## config.mk

```make
export PLATFORM = asap7
export DESIGN_NAME = load_run_sequencer
export DESIGN_NICKNAME = d
export VERILOG_FILES = /design/src/rtl/load_run_sequencer_pkg.sv /design/src/rtl/load_run_sequencer_frame_deser.sv /design/src/rtl/load_run_sequencer.sv
export SDC_FILE = /design/constraint.sdc
export NUM_CORES = 1
export LEC_CHECK = 0
export BUFFER_PORTS_ARGS = -buffer_cell BUFx2_ASAP7_75t_R
export CORE_MARGIN = 1
export CORE_UTILIZATION = 34
export CORNER = BC
export DETAILED_ROUTE_END_ITERATION = 6
export GPL_TIMING_DRIVEN = 0
export HOLD_SLACK_MARGIN = 6.0
export SYNTH_ARGS = -nofsm -noshare
export SYNTH_HDL_FRONTEND = slang
export SYNTH_SLANG_ARGS = --single-unit
```

## constraint.sdc

```tcl
# times in ps, capacitances in fF
create_clock -name clk -period 539 [get_ports clk]
set_clock_uncertainty 10 [all_clocks]
set_input_delay 53.9 -clock clk [delete_from_list [all_inputs] [get_ports clk]]
set_output_delay 53.9 -clock clk [all_outputs]
set_load 2 [all_outputs]
```

## src/rtl/load_run_sequencer_pkg.sv

```systemverilog
// Shared definitions for the load/run sequencer.
// Contents:
//   FRAME_W - host frame length in bits ({data[7:0], addr[3:0]})
//   ADDR_W  - memory write address width
//   state_e - sequencer FSM state encoding
package load_run_sequencer_pkg;

  localparam int FRAME_W = 12;
  localparam int ADDR_W  = 4;

  typedef enum logic [2:0] {
    ST_IDLE  = 3'd0,
    ST_IRECV = 3'd1,
    ST_DRECV = 3'd2,
    ST_RUN   = 3'd3,
    ST_DONE  = 3'd4
  } state_e;

endpackage

```

## src/rtl/load_run_sequencer_frame_deser.sv

```systemverilog
// Serial frame deserialiser: shifts one bit per enabled cycle, MSB first, and
// raises a one-cycle frame-complete pulse after the last bit of a frame.
// Ports:
//   clk, rst_n   - clock, asynchronous active-low reset
//   clr_i        - synchronous discard of any partial frame
//   shift_i      - sample bit_i this cycle
//   bit_i        - serial data bit
//   sr_o         - shift register contents (full frame while frame_vld_o is high)
//   cnt_o        - bits received in the current frame
//   frame_vld_o  - high for the cycle following the final bit of a frame
module load_run_sequencer_frame_deser #(
  parameter int FRAME_W = load_run_sequencer_pkg::FRAME_W,
  parameter int CNT_W   = $clog2(FRAME_W)
) (
  input  logic               clk,
  input  logic               rst_n,
  input  logic               clr_i,
  input  logic               shift_i,
  input  logic               bit_i,
  output logic [FRAME_W-1:0] sr_o,
  output logic [CNT_W-1:0]   cnt_o,
  output logic               frame_vld_o
);

  localparam logic [CNT_W-1:0] LAST_BIT = CNT_W'(FRAME_W - 1);

  logic [FRAME_W-1:0] sr_q, sr_d;
  logic [CNT_W-1:0]   cnt_q, cnt_d;
  logic               vld_q, vld_d;

  always_comb begin
    sr_d  = sr_q;
    cnt_d = cnt_q;
    vld_d = 1'b0;
    if (clr_i) begin
      sr_d  = '0;
      cnt_d = '0;
    end else if (shift_i) begin
      sr_d = {sr_q[FRAME_W-2:0], bit_i};
      // Counter wraps on the last bit so a following frame can start at once.
      if (cnt_q == LAST_BIT) begin
        cnt_d = '0;
        vld_d = 1'b1;
      end else begin
        cnt_d = cnt_q + CNT_W'(1);
      end
    end
  end

  always_ff @(posedge clk or negedge rst_n) begin
    if (!rst_n) begin
      sr_q  <= '0;
      cnt_q <= '0;
      vld_q <= 1'b0;
    end else begin
      sr_q  <= sr_d;
      cnt_q <= cnt_d;
      vld_q <= vld_d;
    end
  end

  assign sr_o        = sr_q;
  assign cnt_o       = cnt_q;
  assign frame_vld_o = vld_q;

endmodule

```

## src/rtl/load_run_sequencer.sv

```systemverilog
// Host-link front end for the tiny processor: turns serial host frames into
// instruction/data memory write strobes and sequences the core through
// load -> run -> done with a watchdog on runaway programs.
// Ports:
//   clk, rst_n          - clock, asynchronous active-low reset
//   csi_n, csd_n        - instruction / data frame selects (active low)
//   mosi                - serial data, MSB first
//   run_req             - host run request (level)
//   core_pc_en          - core still advancing; low = program terminated
//   imem_wen, dmem_wen  - single-cycle memory write strobes
//   mem_addr, mem_wdata - write address / data, valid with either strobe
//   core_run            - core execute enable
//   core_pc_rst         - hold core PC at 0
//   done                - sequencer idle, result readable
//   frame_err           - sticky: partial frame or both selects low
//   wdog_trip           - sticky: last run aborted by watchdog
module load_run_sequencer #(
  parameter int FRAME_W = load_run_sequencer_pkg::FRAME_W,
  parameter int ADDR_W  = load_run_sequencer_pkg::ADDR_W,
  parameter int WDOG_W  = 8
) (
  input  logic                      clk,
  input  logic                      rst_n,
  input  logic                      csi_n,
  input  logic                      csd_n,
  input  logic                      mosi,
  input  logic                      run_req,
  input  logic                      core_pc_en,
  output logic                      imem_wen,
  output logic                      dmem_wen,
  output logic [ADDR_W-1:0]         mem_addr,
  output logic [FRAME_W-ADDR_W-1:0] mem_wdata,
  output logic                      core_run,
  output logic                      core_pc_rst,
  output logic                      done,
  output logic                      frame_err,
  output logic                      wdog_trip
);

  import load_run_sequencer_pkg::*;

  localparam int CNT_W = $clog2(FRAME_W);
  // Last counted run cycle: the run lasts 2**WDOG_W-1 cycles before abort.
  localparam logic [WDOG_W-1:0] WDOG_LAST = {{(WDOG_W-1){1'b1}}, 1'b0};

  state_e              state_q;
  logic                core_run_q, core_pc_rst_q, done_q;
  logic                frame_err_q, wdog_trip_q;
  logic [WDOG_W-1:0]   wdog_q;

  logic                shift, clr, frame_abort;
  logic                own_sel_n, other_sel_n;
  logic [FRAME_W-1:0]  sr;
  logic [CNT_W-1:0]    bit_cnt;
  logic                frame_vld;

  assign own_sel_n   = (state_q == ST_DRECV) ? csd_n : csi_n;
  assign other_sel_n = (state_q == ST_DRECV) ? csi_n : csd_n;

  // The edge that leaves IDLE on a select already samples the first bit, so
  // a frame is exactly FRAME_W cycles of select low.
  always_comb begin
    shift       = 1'b0;
    clr         = 1'b0;
    frame_abort = 1'b0;
    case (state_q)
      ST_IDLE: shift = !run_req && (csi_n ^ csd_n);
      ST_IRECV, ST_DRECV: begin
        if (!other_sel_n) begin
          frame_abort = 1'b1;
          clr         = 1'b1;
        end else if (own_sel_n) begin
          frame_abort = (bit_cnt != '0);
          clr         = 1'b1;
        end else begin
          shift = 1'b1;
        end
      end
      default: ;
    endcase
  end

  load_run_sequencer_frame_deser #(
    .FRAME_W (FRAME_W),
    .CNT_W   (CNT_W)
  ) u_deser (
    .clk         (clk),
    .rst_n       (rst_n),
    .clr_i       (clr),
    .shift_i     (shift),
    .bit_i       (mosi),
    .sr_o        (sr),
    .cnt_o       (bit_cnt),
    .frame_vld_o (frame_vld)
  );

  always_ff @(posedge clk or negedge rst_n) begin
    if (!rst_n) begin
      state_q       <= ST_IDLE;
      core_run_q    <= 1'b0;
      core_pc_rst_q <= 1'b1;
      done_q        <= 1'b1;
      frame_err_q   <= 1'b0;
      wdog_trip_q   <= 1'b0;
      wdog_q        <= '0;
    end else begin
      case (state_q)
        ST_IDLE: begin
          if (run_req) begin
            state_q       <= ST_RUN;
            core_run_q    <= 1'b1;
            core_pc_rst_q <= 1'b0;
            done_q        <= 1'b0;
            frame_err_q   <= 1'b0;
            wdog_trip_q   <= 1'b0;
            wdog_q        <= '0;
          end else if (!csi_n && !csd_n) begin
            frame_err_q <= 1'b1;
          end else if (!csi_n) begin
            state_q <= ST_IRECV;
          end else if (!csd_n) begin
            state_q <= ST_DRECV;
          end
        end
        ST_IRECV, ST_DRECV: begin
          if (frame_abort) begin
            frame_err_q <= 1'b1;
            state_q     <= ST_IDLE;
          end else if (own_sel_n) begin
            state_q <= ST_IDLE;
          end
        end
        ST_RUN: begin
          if (!core_pc_en || !run_req) begin
            state_q    <= ST_DONE;
            core_run_q <= 1'b0;
          end else if (wdog_q == WDOG_LAST) begin
            wdog_q      <= '1;
            wdog_trip_q <= 1'b1;
            state_q     <= ST_DONE;
            core_run_q  <= 1'b0;
          end else begin
            wdog_q <= wdog_q + WDOG_W'(1);
          end
        end
        ST_DONE: begin
          state_q       <= ST_IDLE;
          done_q        <= 1'b1;
          core_pc_rst_q <= 1'b1;
        end
        default: begin
          state_q       <= ST_IDLE;
          core_run_q    <= 1'b0;
          done_q        <= 1'b1;
          core_pc_rst_q <= 1'b1;
        end
      endcase
    end
  end

  // A completed frame is only ever flagged while in its receive state.
  assign imem_wen    = frame_vld && (state_q == ST_IRECV);
  assign dmem_wen    = frame_vld && (state_q == ST_DRECV);
  assign mem_addr    = sr[ADDR_W-1:0];
  assign mem_wdata   = sr[FRAME_W-1:ADDR_W];
  assign core_run    = core_run_q;
  assign core_pc_rst = core_pc_rst_q;
  assign done        = done_q;
  assign frame_err   = frame_err_q;
  assign wdog_trip   = wdog_trip_q;

endmodule

```

==> impl_metrics.csv <==
group,metric,value,unit
worst_setup_path,worstSetupEndpointType,"output pin",
timing,drv_slew,0,
worst_setup_path,cp_data_arrival_time,160,ps
route,wirelength,441,microns
route,ant_nets,0,
cts,clk_latency,38,ps
route,vias,1750,
finish,antenna_cells,0,
grt,track_usage,0.0504,
cts,cts_root_buf,"BUFx2",
yosys,synthArstFlopShare,1.00,
finish,final_cell_mix,"INVx1 (37), BUFx2 (33), DFFASRHQNx1 (32), TIEHIx1 (32), OAI22x1 (11)",
yosys,synth-main-ff-cell,"DFFASRHQNx1",
yosys,ys_seq_area_frac,0.481,
route,firstDrtPassIters,2,
timing,worstMarginPinSlew,105,ps
worst_setup_path,cp-startpoint,"state_q[1]$_DFFE_PN0P_",
worst_setup_path,cpPeakStageDelay,58,ps
cts,post-cts-setup-buffer-count,0,
worst_setup_path,cp_num_buf_inv,2,
cts,clk_path_buf_depth,2,
power,intPower,0.184,mW
route,drt-vias-per-instance,5.83,
worst_setup_path,crit_path_top_delay_cell,"DFFASRHQNx1",
worst_setup_path,crit_end,"imem_wen",
cts,cts_hold_buf,0,
hold_path,hold_path_class,"primary input to async pin",
timing,period_share,0.415,
cts,cts_buffers,5,
cts,cts_tree,"built",
worst_setup_path,rr_worst_depth,5,
worst_setup_path,start_kind,"register",
power,pwr-share-comb,0.497,
floorplan,die_width,10.6,microns
worst_setup_path,path_max_fanout,10,
place,place.gp.congestion,0.504,
cts,cts-resized-gates,0,
worst_setup_path,cp_data_required_time,475,ps
timing,layout_min_cycle_time,224,ps
finish,area_growth,22.5,%
timing,max_clock_freq,4470,MHz
worst_setup_path,r2r_setup_slack,328,ps
flow_run,drv_cap,0,
grt,grt_start_max_net_pins,33,
grt,grt-ovfl-total,0,
power,switching_power,0.143,mW
worst_setup_path,reg2reg_from,"state_q[1]$_DFFE_PN0P_",
floorplan,dieArea,113,sq um
yosys,synth-seq-cells,32,
floorplan,core-area,71.4,sq um
finish,final_common_cell,"INVx1",
yosys,ys_types,32,
grt,grt_pass1_vias,1626,
finish,fin_nets,244,
route,drtIter0Drc,21,
finish,final_area,30.9,sq um
timing,setup_violations,0,
yosys,syn_inst,175,
finish,fill_cells,408,
timing,hold_viol_final,0,
timing,setup_tns,0,ps
timing,rsz0062_at_grt,"false",
finish,drive_gt1_frac,0.315,
worst_setup_path,timing.rr.end,"wdog_q[5]$_DFFE_PN0P_",
worst_setup_path,crit_type,"register to output pin",
worst_setup_path,cpLargestDelayFamily,"flip-flops",
power,clockPowerShare,0.185,
cts,clk_pin_slew,24,ps
place,dpl_cell_area,30.1,sq um
floorplan,die_y,10.6,microns
power,seqPwrFrac,0.318,
worst_setup_path,path_depth,3,
timing,slew-limit-headroom,0.672,
power,power.density,10600,nW/um^2
cts,cts.sinks,32,
status,status,"completed",
power,leakage,14.0,nW
power,ir_worst_vdd,2.71,mV
yosys,synth.avg_cell_area,0.144,sq um
route,wire_per_inst,1.47,microns
place,hpwl,323,microns
cts,h-tree-depth,2,
place,io_buffers,24,
floorplan,initial_core_util,0.353,
grt,grt_first_pass_wirelength,733,microns
yosys,syn_area,25.2,sq um
floorplan,io_pins,26,
route,post-route-drc-count,0,
floorplan,num_rows,31,
worst_setup_path,crit_chain,"BUFx4f > AND4x1 > BUFx2",
power,swShare,0.437,
yosys,yosys_warnings,1,
[cell usage after synthesis (all sizes together) (2+ instances only)]
cell type | number | area, sq um
AND2 | 8 | 0.700
AND3 | 6 | 0.539
AND4 | 8 | 0.831
AND5 | 3 | 0.350
AO21 | 8 | 0.714
AO32 | 3 | 0.350
AOI21 | 3 | 0.350
BUF | 7 | 0.700
DFFASRHQN | 32 | 12.1
INV | 37 | 1.62
NAND2 | 5 | 0.437
NOR2 | 9 | 0.904
OA21 | 9 | 0.919
OA211 | 3 | 0.350
OAI21 | 2 | 0.233
OAI22 | 11 | 1.60
OR2 | 4 | 0.350
OR3 | 3 | 0.262
OR5 | 3 | 0.350
XNOR2 | 5 | 0.802
[stage by stage]
| stage | worst slack (ps) | cells | total power, mW | utilization | hold slack, ps |
|---|---|---|---|---|---|
| floorplan | 347 | 206 | 0.242 | - | 18.1 |
| global placement | 330 | 292 | 0.268 | 0.422 | 28.4 |
| detailed placement | 330 | 292 | 0.269 | 0.422 | 28.3 |
| CTS | 314 | 300 | 0.329 | 0.432 | 22.0 |
| global route | 310 | 300 | 0.339 | 0.432 | 22.1 |
| finish | 315 | 300 | 0.326 | 0.432 | 20.6 |
[layer usage]
layer,vias up,GRT usage,wire length (microns)
M1,683,-,-
M2,981,0.109,176
M3,68,0.100,216
M4,18,0.0185,31
M5,0,0.0189,16
M6,0,0,0
M7,-,0,0
[logic make-up (layout without fill, tap and decap cells)]
logic type	count (synthesis)	after routing	share of synthesized area
AND/OR/NAND/NOR	50	50	0.192
buffers and inverters	44	76	0.0920
AO/OA/AOI/OAI	42	42	0.196
flip-flops	32	32	0.481
XOR/XNOR	5	5	0.0318
adder cells (fa/ha/maj)	1	1	0.00521
other	1	32	0.00174
[area by class of cell]
cell class,count,area (sq um),share of cell area
inverter,37,1.62,0.0524
sequential,32,12.1,0.393
tap,62,1.81,0.0586
clock buffer,6,0.598,0.0194
clock inverter,2,0.160,0.00520
multi-input combinational,98,10.7,0.347
timing repair buffer,24,1.75,0.0567
tie,32,1.40,0.0453
buffer,7,0.700,0.0227
[how the worst min path moves through the flow]
| stage | end | slack (ps) | cells past startpoint |
|---|---|---|---|
| final | wdog_q[6]$_DFFE_PN0P_ | 21 | 1 |
| after global routing | wdog_q[6]$_DFFE_PN0P_ | 22 | 1 |
| after CTS | wdog_q[6]$_DFFE_PN0P_ | 22 | 1 |
| after detailed placement | u_deser.sr_o[1]$_DFFE_PN0P_ | 28 | 1 |
| after global placement | u_deser.sr_o[1]$_DFFE_PN0P_ | 28 | 1 |
| after floorplan | done$_DFFE_PN1P_ | 18 | 0 |
[sequential cells by signal, indices dropped and copies added (netlist names)]
signal               flops
u_deser.sr_o            12
done                     1
u_deser.frame_vld_o      1
u_deser.cnt_o            4
frame_err                1
wdog_q                   8
core_run                 1
state_q                  3
wdog_trip                1
[power groups by stage]
stage	Sequential, mW	Clock [mW]	Combinational [mW]
after floorplan	0.104	0	0.138
after global placement	0.106	0	0.162
after detailed placement	0.106	0	0.163
after CTS	0.104	0.0620	0.163
after global routing	0.105	0.0645	0.169
final	0.104	0.0604	0.162
(Power assumes the default switching activity.)
